File: config.mk
export PLATFORM = asap7
export DESIGN_NAME = mpmc11_burst_ctrl
export DESIGN_NICKNAME = d
export VERILOG_FILES = /design/src/rtl/mpmc11_pkg.sv /design/src/rtl/mpmc11_addr_gen.sv /design/src/rtl/mpmc11_burst_ctrl.sv
export SDC_FILE = /design/constraint.sdc
export NUM_CORES = 1
export LEC_CHECK = 0
export BUFFER_PORTS_ARGS = -buffer_cell BUFx2_ASAP7_75t_R
export CORE_AREA = 1 1 39.3 39.5
export CORNER = TC
export CTS_CLUSTER_SIZE = 28
export DETAILED_ROUTE_END_ITERATION = 7
export DIE_AREA = 0 0 40.3 40.5
export GPL_ROUTABILITY_DRIVEN = 0
export HOLD_SLACK_MARGIN = 2.0
export MAX_ROUTING_LAYER = M5
export SLEW_MARGIN = 15
export SYNTH_ARGS = -nofsm -noshare
export SYNTH_HDL_FRONTEND = slang
export SYNTH_SLANG_ARGS = --single-unit
File: constraint.sdc
# times in ps, capacitances in fF
create_clock -name clk -period 330 [get_ports clk]
set_input_delay 66 -clock clk [delete_from_list [all_inputs] [get_ports clk]]
set_output_delay 66 -clock clk [all_outputs]
set_load 1 [all_outputs]
File: src/rtl/mpmc11_pkg.sv
// Shared types and command encodings for the mpmc11 memory port sequencer.
package mpmc11_pkg;

  typedef enum logic [2:0] {
    IDLE        = 3'd0,
    PRESET1     = 3'd1,
    PRESET2     = 3'd2,
    READ_DATA0  = 3'd3,
    READ_DATA1  = 3'd4,
    WRITE_DATA0 = 3'd5,
    WRITE_DATA1 = 3'd6,
    ACK         = 3'd7
  } mpmc11_state_t;

  localparam logic [2:0] CMD_WRITE = 3'b000;
  localparam logic [2:0] CMD_READ  = 3'b001;

endpackage

File: src/rtl/mpmc11_addr_gen.sv
// Beat address generator: loads the aligned base in PRESET2 and steps by one
// beat on every accepted command except the last, so app_addr names the beat in flight.
module mpmc11_addr_gen
  import mpmc11_pkg::*;
#(
  parameter int WID = 256
) (
  input  logic          clk,
  input  logic          rst,
  input  mpmc11_state_t state_i,
  input  logic          rdy_i,
  input  logic          wdf_rdy_i,
  input  logic [7:0]    burst_len_i,
  input  logic [7:0]    burst_cnt_i,
  input  logic [29:5]   addr_base_i,
  output logic [31:0]   app_addr_o
);

  localparam logic [29:0] INC_AMT = 30'(WID / 8);

  logic [31:0] addr_q, addr_d;
  logic        more_beats;

  assign more_beats = (burst_cnt_i != burst_len_i);

  // Bits 31:30 are never loaded or carried into, so they stay zero.
  always_comb begin
    addr_d = addr_q;
    case (state_i)
      PRESET2:     addr_d = {2'b00, addr_base_i, 5'h0};
      READ_DATA0:  if (rdy_i && more_beats)
                     addr_d = {2'b00, addr_q[29:0] + INC_AMT};
      WRITE_DATA1: if (rdy_i && wdf_rdy_i && more_beats)
                     addr_d = {2'b00, addr_q[29:0] + INC_AMT};
      default:     addr_d = addr_q;
    endcase
  end

  always_ff @(posedge clk) begin
    if (rst) addr_q <= '0;
    else     addr_q <= addr_d;
  end

  assign app_addr_o = addr_q;

endmodule

File: src/rtl/mpmc11_burst_ctrl.sv
// Per-transaction burst sequencer for the mpmc11 port: takes one granted request
// and drives the app_* command / write-data / read-data handshakes beat by beat.
module mpmc11_burst_ctrl
  import mpmc11_pkg::*;
#(
  parameter int WID = 256
) (
  input  logic             clk,
  input  logic             rst,
  input  logic             req,
  input  logic             we,
  input  logic [31:0]      addr_base_i,
  input  logic [7:0]       burst_len_i,
  input  logic [WID-1:0]   wdata,
  input  logic [WID/8-1:0] wbe,
  input  logic             wvalid,
  output logic             wready,
  output logic [WID-1:0]   rdata,
  output logic             rvalid,
  output logic             rlast,
  output logic             busy,
  output logic             done,
  output mpmc11_state_t    state,
  output logic [7:0]       burst_cnt,
  output logic             app_en,
  output logic [2:0]       app_cmd,
  output logic [31:0]      app_addr,
  input  logic             app_rdy,
  output logic [WID-1:0]   app_wdf_data,
  output logic [WID/8-1:0] app_wdf_mask,
  output logic             app_wdf_wren,
  output logic             app_wdf_end,
  input  logic             app_wdf_rdy,
  input  logic [WID-1:0]   app_rd_data,
  input  logic             app_rd_data_valid
);

  // Handshakes: a beat/command transfers on a clock edge where its valid and
  // ready are both high; once valid is raised its payload holds until then.
  mpmc11_state_t    state_q, state_d;
  logic             we_q, we_d;
  logic [29:5]      base_q, base_d;
  logic [7:0]       len_q, len_d;
  logic [7:0]       burst_cnt_q, burst_cnt_d;
  logic [7:0]       rd_cnt_q, rd_cnt_d;
  logic [WID-1:0]   wdata_q, wdata_d;
  logic [WID/8-1:0] wmask_q, wmask_d;
  logic             rd_beat, rd_last;
  logic             addr_bits_unused;

  // Only the beat-aligned, 30-bit reachable part of the base is meaningful.
  assign addr_bits_unused = ^{addr_base_i[31:30], addr_base_i[4:0]};

  assign rd_beat = ((state_q == READ_DATA0) || (state_q == READ_DATA1)) && app_rd_data_valid;
  assign rd_last = rd_beat && (rd_cnt_q == len_q);

  always_ff @(posedge clk) begin
    if (rst) begin
      state_q     <= IDLE;
      we_q        <= 1'b0;
      base_q      <= '0;
      len_q       <= '0;
      burst_cnt_q <= '0;
      rd_cnt_q    <= '0;
      wdata_q     <= '0;
      wmask_q     <= '0;
    end else begin
      state_q     <= state_d;
      we_q        <= we_d;
      base_q      <= base_d;
      len_q       <= len_d;
      burst_cnt_q <= burst_cnt_d;
      rd_cnt_q    <= rd_cnt_d;
      wdata_q     <= wdata_d;
      wmask_q     <= wmask_d;
    end
  end

  always_comb begin
    state_d     = state_q;
    we_d        = we_q;
    base_d      = base_q;
    len_d       = len_q;
    burst_cnt_d = burst_cnt_q;
    rd_cnt_d    = rd_cnt_q;
    wdata_d     = wdata_q;
    wmask_d     = wmask_q;
    case (state_q)
      IDLE: if (req) begin
        we_d    = we;
        base_d  = addr_base_i[29:5];
        len_d   = burst_len_i;
        state_d = PRESET1;
      end
      PRESET1: begin
        burst_cnt_d = '0;
        rd_cnt_d    = '0;
        state_d     = PRESET2;
      end
      PRESET2: state_d = we_q ? WRITE_DATA0 : READ_DATA0;
      READ_DATA0: if (app_rdy) begin
        burst_cnt_d = burst_cnt_q + 8'd1;
        if (burst_cnt_q == len_q) state_d = READ_DATA1;
      end
      READ_DATA1: state_d = READ_DATA1;
      WRITE_DATA0: if (wvalid) begin
        wdata_d = wdata;
        wmask_d = ~wbe;
        state_d = WRITE_DATA1;
      end
      WRITE_DATA1: if (app_rdy && app_wdf_rdy) begin
        burst_cnt_d = burst_cnt_q + 8'd1;
        state_d     = (burst_cnt_q == len_q) ? ACK : WRITE_DATA0;
      end
      ACK:     state_d = IDLE;
      default: state_d = IDLE;
    endcase
    // The final read beat wins even when it lands alongside the final command.
    if (rd_beat) rd_cnt_d = rd_cnt_q + 8'd1;
    if (rd_last) state_d = ACK;
  end

  always_comb begin
    wready       = 1'b0;
    app_en       = 1'b0;
    app_cmd      = '0;
    app_wdf_data = '0;
    app_wdf_mask = '0;
    app_wdf_wren = 1'b0;
    app_wdf_end  = 1'b0;
    busy         = (state_q != IDLE);
    done         = (state_q == ACK);
    rvalid       = rd_beat;
    rlast        = rd_last;
    rdata        = rd_beat ? app_rd_data : '0;
    case (state_q)
      READ_DATA0: begin
        app_en  = 1'b1;
        app_cmd = CMD_READ;
      end
      WRITE_DATA0: wready = wvalid;
      WRITE_DATA1: begin
        app_en       = 1'b1;
        app_cmd      = CMD_WRITE;
        app_wdf_data = wdata_q;
        app_wdf_mask = wmask_q;
        app_wdf_wren = 1'b1;
        app_wdf_end  = 1'b1;
      end
      default: app_en = 1'b0;
    endcase
  end

  assign state     = state_q;
  assign burst_cnt = burst_cnt_q;

  mpmc11_addr_gen #(.WID(WID)) u_addr_gen (
    .clk         (clk),
    .rst         (rst),
    .state_i     (state_q),
    .rdy_i       (app_rdy),
    .wdf_rdy_i   (app_wdf_rdy),
    .burst_len_i (len_q),
    .burst_cnt_i (burst_cnt_q),
    .addr_base_i (base_q),
    .app_addr_o  (app_addr)
  );

endmodule

==> metrics.cfg, run 1 <==
[finish]
register_area_um2=107
final_nets=4297
insertedDiodeCount=0
layout-drive-gt1-share_pct=65.9
area.growth.synth_to_final_pct=57.1
finalInstanceArea_um2=421
multi_input_area_um2=146
fill_cells=6403

[yosys]
synth_area_leader_cell=DFFHQNx1
syn-mean-instance-area_um2=0.126
synth-simple-area-share_pct=32.8
synth_area_leaders=DFFHQNx1, OA211x2, NAND2x1
synthXorXnorAreaFrac_pct=1.20
synth_comb_area_leader=simple AND/OR/NAND/NOR gates
synth_ff_type=DFFHQNx1
synth_compound_area_share_pct=19.2
yosysUniqueCellTypes=30
syn_area_um2=268
postSynthCellCount=2119
synthArstFlopShare_pct=0
ys_ff_latch=366
yosys-top-cells-count=DFFHQNx1, NAND2x1, OA211x2
synth-warning-count=1
ys_seq_area_share_pct=39.8
synth.most_common_cell=DFFHQNx1
synth.top_cell.area_share_pct=39.8
synth_adder_area_share_pct=0

[sta]
relSlewSlack_pct=64.2
setup_ws_ps=-118
setup_tns_ps=-57366
slew_violations=0
worst_pin_slew_ps=115
hold_viol_final=0
fin_skew_ps=9.05
fmax_ghz=2.23
fin_crit_ps=448
setup_viol=551
fin_crit_sh_pct=136
rsz0062_at_grt=true

[global_routing]
grt_max_degree=63
overflow=0
grt_usage_pct=11.0
grt_pass1_vias=24875
grt_pass1_wl_um=16800

[critical_path]
startpoint_type=register
criticalPathCategory=reg2out
worstSetupEndpointType=output pin
path_max_fanout=13
arrival_ps=382
crit_required_ps=264

[hold_path]
min_path_type=in2reg

[drt]
drc=0
drt_iter0_drc=578
viasPerCell=6.65
antenna_left=0
first_pass_iters=4
routedWlPerCell_um=3.01
routed-via-count=27132
drt_wl_total_um=12300

[clock_network]
htree_levels=1
path_clk_slew_ps=17
cts_root_buf=BUFx8
cts_made_buffers=24
clock_latency_ps=101
clkSinkCount=366
clockBufferDepth=3
cts_tree=built

[placed_design]
place_area_um2=363
port_buffers=1173
dp_hpwl_um=9920

[floorplanning]
die_h_um=40.5
num_rows=142
fp.dieW_um=40.3
core_region_area_mm2=0.00147
ios=1190
start_util_pct=18.3
die-area_mm2=0.00163

[flow_run]
maxCapViolCount=0

[pwr]
vdd_drop_max_uv=6210
power_density_mw_per_mm2=10200
cellLeakagePower_nw=470

[outcome]
violations=setup timing
status=complete, but fails checks

[power breakdown]
| group | total, W | switching (W) | leakage, nW | internal [W] |
|---|---|---|---|---|
| Clock | 0.00114 | 0.000534 | 15.6 | 0.000608 |
| Combinational | 0.00154 | 0.000681 | 374 | 0.000854 |
| Sequential | 0.00161 | 0.0000951 | 80.4 | 0.00152 |
[layout by cell type, fill, tap and decap left out, types with 7 or more instances in the layout]
master / instances
TIELOx1: 9
BUFx3: 92
INVx1: 81
OR4x1: 18
OR2x2: 14
BUFx16f: 25
OR3x1: 37
BUFx2: 1532
BUFx12f: 21
AOI21x1: 19
AND2x2: 214
OA211x2: 328
OAI21x1: 13
BUFx4f: 7
OA21x2: 15
AO32x1: 13
DFFHQNx1: 366
NAND2x1: 338
XNOR2x2: 20
AND2x4: 54
BUFx6f: 98
AO21x1: 42
NOR2x1: 303
AND3x1: 7
[repair_timing]
item	4_1_cts	5_1_grt
cloned	15	5
endpoints found under the hold margin	322	2
gates resized for setup	201	40
setup buffers	9	7
endpoints found under the setup margin	552	591
pin swaps	6	5
hold buffers	426	2
[stage by stage]
stage               setup slack (ps)  hold WS [ps]  std cells  util (%)  total power, W
CTS                             -117          2.00       4064      28.5         0.00428
finish                          -118          12.0       4078      28.7         0.00429
global route                    -137          2.01       4078      28.7         0.00443
global placement               -39.9          65.8       3571      24.8         0.00293
floorplan                      -4.12          60.7       2127         -         0.00249
detailed placement             -45.8          64.6       3571      24.8         0.00293
[critical path, cell delays in order, from the launching register on]
cell and delay, ps:
DFFHQNx1 62, INVx2 15, AND3x4 27, OAI21x1 25, INVx5 18, BUFx12f 26, BUFx12f 27, BUFx16f 23
AND2x2 21, BUFx2 20
[sequential cells by signal (all words and copies together) (netlist names)]
name and cells:
u_addr_gen.app_addr_o 25, we_q 1, len_q 8, wdata_q 256, wmask_q 32, rd_cnt_q 8
state 3, burst_cnt 8, base_q 25
[kinds of logic after synthesis]
kind of cell | count (synthesis)
compound gates | 446
xor+xnor | 20
buf+inv | 288
flops | 366
other cells | 1
simple gates | 998
[routing by layer]
layer | vias up | share of wire [%] | global-route usage [%] | wire, µm
M5 | 0 | 6.8 | 3.25 | 831
M7 | - | 0 | - | 0
M1 | 10167 | - | - | -
M6 | 0 | 0 | - | 0
M2 | 14090 | 36 | 17.9 | 4370
M4 | 745 | 14 | 4.27 | 1670
M3 | 2130 | 44 | 16.2 | 5420
[worst paths after layout]
path	to	start	slack (ps)	cells after the start
setup / recovery	rdata[173]	state[0]	-118	9
hold / removal	wdata_q[13]	wdata[13]	12	3
setup reg to reg	u_addr_gen.app_addr_o[23]	state[2]	2	9
hold reg to reg	burst_cnt[3]	burst_cnt[3]	66	1
[final cells by class]
| cell class | instances | share of cell area, % |
|---|---|---|
| Clock inverter | 7 | 0.392 |
| Tie cell | 9 | 0.0935 |
| Sequential cell | 366 | 25.4 |
| Timing Repair Buffer | 1754 | 33.9 |
| Multi-Input combinational cell | 1464 | 34.6 |
| Clock buffer | 36 | 2.22 |
| Inverter | 86 | 0.929 |
| Tap cell | 356 | 2.47 |
No activity file was read; power rests on OpenSTA's default activity.
==> run 2: changes to the inputs <==
- PLACE_DENSITY: unset -> 0.53
==> run 2 against run 1 <==
Net effect: the run still ends with setup timing unresolved; sequential power barely moved; critical endpoint is now rdata[217]; combinational power increased by 4%; clock-buffer cell count decreased by 1; clock skew rose by 0.77 ps; non-clock buffer count fell by 37; worst setup slack worse by 4.5 ps; largest cell class unchanged; wire length grew 2.1%; largest power group unchanged; fmax is 0.99% lower; critical path depth increased by 1.
==> metrics.cfg, run 2 (same netlist as run 1, synthesis figures left out) <==
[outcome]
status=complete, but fails checks
violations=setup timing

[sta]
setup_ws_ps=-123  ; -4.49 ps
fin_crit_ps=453  ; +4.49 ps
slew_violations=0  ; unchanged
fmax_ghz=2.21  ; -0.99%
relSlewSlack_pct=59.0  ; -5.1 points
setup_viol=566  ; +2.7%
worst_pin_slew_ps=131  ; +16.5 ps
fin_crit_sh_pct=137  ; +1.4 points
rsz0062_at_grt=true
whs_ps=13.1  ; +1.13 ps
hold_viol_final=0  ; unchanged
fin_skew_ps=9.82  ; +0.768 ps
setup_tns_ps=-56439  ; +926 ps

[drt]
drt_wl_total_um=12500  ; +2.1%
routedWlPerCell_um=3.11  ; +3.2%
routed-via-count=26900  ; -0.86%
drt_iter0_drc=541  ; -6.4%
first_pass_iters=4  ; unchanged
viasPerCell=6.66  ; +0.15%
antenna_left=0  ; unchanged
drc=0  ; unchanged

[critical_path]
path_common_cell=BUFx3
cp_cell_sequence=BUFx3 > INVx2 > AND3x1 > OAI21x1 > INVx5 > BUFx24 > BUFx3 > BUFx12f > AND2x4 > BUFx6f
cpPeakStageDelay_ps=54  ; -8 ps
rr_worst_depth=10  ; +1
criticalPathCategory=reg2out
slowest_stage=DFFHQNx1
worstSetupEndpointType=output pin
crit_required_ps=264  ; about the same
path_max_fanout=6  ; -7
arrival_ps=387  ; +4 ps
startpoint_type=register

[floorplanning]
core_region_area_mm2=0.00147  ; unchanged
fp.dieW_um=40.3  ; unchanged
ios=1190  ; unchanged
start_util_pct=18.3  ; unchanged
num_rows=142  ; unchanged
die-area_mm2=0.00163  ; unchanged
die_h_um=40.5  ; unchanged

[global_routing]
overflow=0  ; unchanged
grt_pass1_wl_um=17100  ; +1.9%
grt_pass1_vias=24734  ; -0.57%
grt_usage_pct=11.3  ; +0.28 points
grt_max_degree=82  ; +30%

[pwr]
vdd_drop_max_uv=4590  ; -26%
cellLeakagePower_nw=497  ; +5.8%
power_density_mw_per_mm2=10000  ; -1.6%

[flow_run]
maxCapViolCount=0  ; unchanged

[finish]
largest_reg_flops=256  ; unchanged
layout-drive-gt1-share_pct=66.8  ; +0.90 points
top_register=wdata_q
final_common_cell=BUFx2
fin_util_pct=29.1  ; +0.39 points
layout_common_cells=BUFx2, DFFHQNx1, NAND2x1, OA211x2, NOR2x1
reg_top3=wdata_q x256, wmask_q x32
insertedDiodeCount=0  ; unchanged
instances_no_fill=4037  ; -1.0%
area.growth.synth_to_final_pct=59.2
fill_cells=6576  ; +2.7%
final_nets=4260  ; -0.86%

[hold_path]
min_path_type=in2reg
min_path_cells=3  ; unchanged

[placed_design]
port_buffers=1173  ; unchanged
dp_hpwl_um=10100  ; +1.8%
dp.cells=3591  ; +0.56%

[clock_network]
path_clk_slew_ps=17  ; about the same
cts_made_buffers=23  ; -4.2%
clkSinkCount=366  ; unchanged
clockBufferDepth=3  ; unchanged
cts_root_buf=BUFx8
htree_levels=1  ; unchanged
cts_tree=built
clock_latency_ps=100  ; about the same

run 2: changes by cell type in the layout (fill, tap and decap cells not counted), moves of 5 or more:
cell | before | now
BUFx12f | 21 | 48
BUFx3 | 92 | 148
AND2x2 | 214 | 209
BUFx2 | 1532 | 1405
NOR2x1 | 303 | 256
BUFx6f | 98 | 105
AND2x4 | 54 | 59
NOR2x2 | 3 | 50
run 2: layout make-up:
| class | count | area (µm²) | area share [%] |
|---|---|---|---|
| clock buffers | 35 | 8.79 | 2.06 |
| clock inverters | 3 | 0.292 | 0.0684 |
| inverters | 86 | 3.92 | 0.920 |
| multi-input cells | 1464 | 149 | 34.9 |
| flip-flops and latches | 366 | 107 | 25.0 |
| well taps | 356 | 10.4 | 2.43 |
| tie cells | 9 | 0.394 | 0.0923 |
| repair buffers | 1717 | 147 | 34.5 |
| repair inverters | 1 | 0.0583 | 0.0137 |
run 2: stage by stage:
step | setup WS [ps] | power (W) | area [µm²]
finish | -123 | 0.00428 | 426
global route | -139 | 0.00441 | 426
CTS | -123 | 0.00426 | 420
detailed placement | -39.4 | 0.00295 | 365
global placement | -35.0 | 0.00295 | 365
floorplan | -4.12 | 0.00249 | 268
run 2: final timing paths:
check | startpoint | end | slack [ps]
worst max register to register | state[1] | state[0] | -18
worst min-delay path | wdata[116] | wdata_q[116] | 13
worst min register to register | u_addr_gen.app_addr_o[29] | u_addr_gen.app_addr_o[29] | 67
worst max-delay path | state[1] | rdata[217] | -123
run 2: timing repair:
item                                    in CTS  in global routing
pin swaps                                   19                  3
gates cloned                                22                  9
gates resized for setup                    322                 97
hold buffers                               344                  0
setup buffers                               24                 12
endpoints found under the setup margin     555                645
endpoints found under the hold margin      322                  0
run 2: worst max-delay path, delay by kind of cell, from the launching register on:
kind                   cells  cell delay (ps)
buffers and inverters      7              142
flip-flops                 1               54
AND/OR/NAND/NOR            2               48
AO/OA/AOI/OAI              1               20
run 2: metal layers:
metal,vias up,routed length [µm],GRT usage [%]
M1,10089,-,-
M2,13960,4540,18.4
M3,2113,5400,16.1
M4,738,1680,4.58
M5,0,922,3.65
M6,0,0,-
M7,-,0,-
run 2: power by group:
| part | total, W | leakage, nW | internal, W | switching [W] |
|---|---|---|---|---|
| clock | 0.00106 | 13.9 | 0.000558 | 0.000499 |
| combinational | 0.00160 | 403 | 0.000905 | 0.000698 |
| sequential | 0.00162 | 80.4 | 0.00152 | 0.0000983 |
==> run 3: changes to the inputs <==
- CORE_AREA: 1 1 39.3 39.5 -> 1 1 39.9 40.1
- DIE_AREA: 0 0 40.3 40.5 -> 0 0 40.9 41.1
- RECOVER_POWER: unset -> 100
- SYNTH_HIERARCHICAL: unset -> 1
- SYNTH_MINIMUM_KEEP_SIZE: unset -> 0
==> run 3 against run 2 <==
Net effect: the run still ends with setup timing unresolved; register-to-register slack gained 10 ps; clock-buffer cell count shrank 2; final cell count up 6.5%; largest power group is now combinational logic; utilization is 0.81 points higher; die area grew 3.0%.
==> metrics.cfg, run 3 <==
[drt]
antenna_left=0  ; unchanged
viasPerCell=6.89  ; +3.4%
drt_wl_total_um=16100  ; +28%
routedWlPerCell_um=3.73  ; +20%
first_pass_iters=8  ; +4
drt_iter0_drc=555  ; +2.6%
drc=0  ; unchanged
routed-via-count=29601  ; +10%

[sta]
hold_viol_final=0  ; unchanged
rsz0062_at_grt=true
fin_skew_ps=8.08  ; -1.74 ps
slew_violations=0  ; unchanged
relSlewSlack_pct=47.3  ; -12 points
worst_pin_slew_ps=169  ; +37.6 ps
fin_crit_ps=447  ; -5.38 ps
fmax_ghz=2.23  ; +1.2%
setup_viol=574  ; +1.4%
setup_ws_ps=-117  ; +5.38 ps
fin_crit_sh_pct=136  ; -1.6 points

[placed_design]
place_area_um2=374  ; +2.3%
dp_hpwl_um=13200  ; +30%
port_buffers=1173  ; unchanged

[critical_path]
cp_cell_sequence=BUFx3 > AND3x4 > OAI21x1 > INVx5 > BUFx12f > AND2x2 > BUFx2
worstSetupEndpointType=output pin
rr_worst_depth=9  ; -1
crit_start=state[2]
cp.depth=7  ; -3
endpoint=rdata[162]
cpPeakStageDelay_ps=58  ; +4 ps
startpoint_type=register
critical-path-top-delay-family=buffers and inverters
arrival_ps=381  ; -5 ps
crit_required_ps=264  ; about the same
criticalPathCategory=reg2out
slowest_stage=DFFHQNx1
reg2reg_slack_ps=-8  ; +10 ps
critPathBufInv=4  ; -3
worstReg2RegStart=state[1]
path_max_fanout=53  ; +47
worst_r2r_endpoint=wdata_q[194]

[clock_network]
clockBufferDepth=3  ; unchanged
cts_tree=built
cts_root_buf=BUFx8
cts_made_buffers=23  ; unchanged
path_clk_slew_ps=17  ; about the same
clkSinkCount=366  ; unchanged
clock_latency_ps=100  ; about the same
htree_levels=1  ; unchanged

[finish]
layout_common_cells=BUFx2, DFFHQNx1, OA211x2, NAND2x1, AND2x2
insertedDiodeCount=0  ; unchanged
area.growth.synth_to_final_pct=63.8
largest_reg_flops=256  ; unchanged
layout-drive-gt1-share_pct=70.1  ; +3.3 points
top_register=wdata_q
final_common_cell=BUFx2
final_nets=4514  ; +6.0%
reg_top3=wdata_q x256, wmask_q x32
finalInstanceArea_um2=451  ; +5.9%

[global_routing]
grt_pass1_vias=26349  ; +6.5%
grt_pass1_wl_um=20900  ; +23%
grt_max_degree=100  ; +22%
overflow=0  ; unchanged
grt_usage_pct=14.0  ; +2.8 points

[pwr]
cellLeakagePower_nw=523  ; +5.2%
power_density_mw_per_mm2=9990  ; -0.44%
vdd_drop_max_uv=3690  ; -20%
finalPower_w=0.00451  ; +5.4%

[yosys]
postSynthCellCount=2183  ; +3.0%
synth-simple-area-share_pct=31.1  ; -1.6 points
ys_seq_area_share_pct=38.7  ; -1.1 points
syn_area_um2=276  ; +2.9%
synth_compound_area_share_pct=20.6  ; +1.5 points
synth.most_common_cell=DFFHQNx1
yosysUniqueCellTypes=42  ; +40%
synthArstFlopShare_pct=0  ; unchanged
syn-mean-instance-area_um2=0.126  ; about the same
synth_area_leaders=DFFHQNx1, OA211x2, NAND2x1
synthXorXnorAreaFrac_pct=1.70  ; +0.50 points
synth.top_cell.area_share_pct=38.7  ; -1.1 points
synth-warning-count=33  ; +32
synth_area_leader_cell=DFFHQNx1
synth_comb_area_leader=simple AND/OR/NAND/NOR gates
synth_ff_type=DFFHQNx1
yosys-top-cells-count=DFFHQNx1, OA211x2, NAND2x1
synth_adder_area_share_pct=0  ; unchanged
ys_ff_latch=366  ; unchanged

[floorplanning]
num_rows=144  ; +1.4%
die-area_mm2=0.00168  ; +3.0%
die_h_um=41.1  ; +1.5%
start_util_pct=18.3  ; about the same
ios=1190  ; unchanged
fp.dieW_um=40.9  ; +1.5%
core_region_area_mm2=0.00151  ; +3.0%

[outcome]
status=complete, but fails checks
violations=setup timing

[hold_path]
min_path_type=in2reg

[flow_run]
maxCapViolCount=0  ; unchanged

## run 3: changes by cell type in the layout (fill, tap and decap cells not counted), sizes merged, moves of 5 or more
cell,previous run,this run
NAND2,339,304
BUF,1752,1948
AO21,42,49
OR3,37,28
AOI211,5,10
AOI22,0,7
OAI21,13,23
AOI21,19,8
NOR2,306,271
AND2,268,300
XOR2,0,17
AND3,8,26
INV,90,129
XNOR2,20,12
## run 3: kinds of logic (layout without fill, tap and decap cells)
| family | after synthesis | after routing |
|---|---|---|
| AOI/OAI and AO/OA | 481 | 481 |
| xor gates and xnor gates | 29 | 29 |
| buffers and inverters | 333 | 2080 |
| DFF | 366 | 366 |
| other | 2 | 9 |
| and+or+nand+nor | 972 | 972 |
## run 3: layout make-up
cell class,instances,area [µm²]
inverter,125,5.73
sequential,366,107
clock buffer,33,8.19
multi-input combinational,1482,157
timing repair buffer,1915,161
tie,9,0.394
fill,6890,1060
clock inverter,7,1.49
tap,361,10.5
## run 3: worst min-delay path by stage
stage                    startpoint           to  slack (ps)  depth (start not counted)
finish                    wdata[39]  wdata_q[39]          13                          3
global placement        rd_cnt_q[7]  rd_cnt_q[7]          76                          2
floorplan               rd_cnt_q[7]  rd_cnt_q[7]          71                          2
detailed placement       wmask_q[5]   wmask_q[5]          75                          2
global route              wdata[39]  wdata_q[39]           4                          3
CTS                 addr_base_i[15]   base_q[15]           2                          3
## run 3: where the power goes
group | switching, W | internal [W]
Sequential | 0.000103 | 0.00154
Combinational | 0.000830 | 0.000983
Clock | 0.000522 | 0.000529
## run 3: per-layer routing
layer / wire length, µm / vias to the layer above / track usage, %
M1: - / 10701 / -
M2: 6220 / 15442 / 24.9
M3: 5780 / 2758 / 16.5
M4: 3140 / 700 / 9.15
M5: 909 / 0 / 3.51
M6: 0 / 0 / -
M7: 0 / - / -
## run 3: through the flow
stage / TNS, ps / hold slack (ps) / utilization, % / worst slack (ps) / instances
floorplan: -923 / 70.6 / - / -4.90 / 2190
global placement: -657 / 75.8 / 24.8 / -11.0 / 3668
detailed placement: -643 / 75.4 / 24.8 / -10.9 / 3668
CTS: -56654 / 2.06 / 29.1 / -113 / 4245
global route: -67445 / 3.90 / 29.9 / -141 / 4298
finish: -54329 / 13.1 / 29.9 / -117 / 4298
## run 3: worst register-to-register path, stage by stage (launching register included)
cell,delay (ps)
DFFHQNx1,56
BUFx3,25
BUFx3,18
BUFx3,19
NAND2x1,13
OR3x1,36
BUFx6f,24
BUFx10,44
NAND2x1,56
OA211x2,30
## run 3: what timing repair did
action | 4_1_cts | 5_1_grt
cloned | 21 | 10
gates resized for setup | 364 | 182
pin swaps | 3 | 3
hold endpoints to repair | 322 | 40
setup buffers | 15 | 4
hold buffers | 501 | 40
endpoints found under the setup margin | 554 | 753
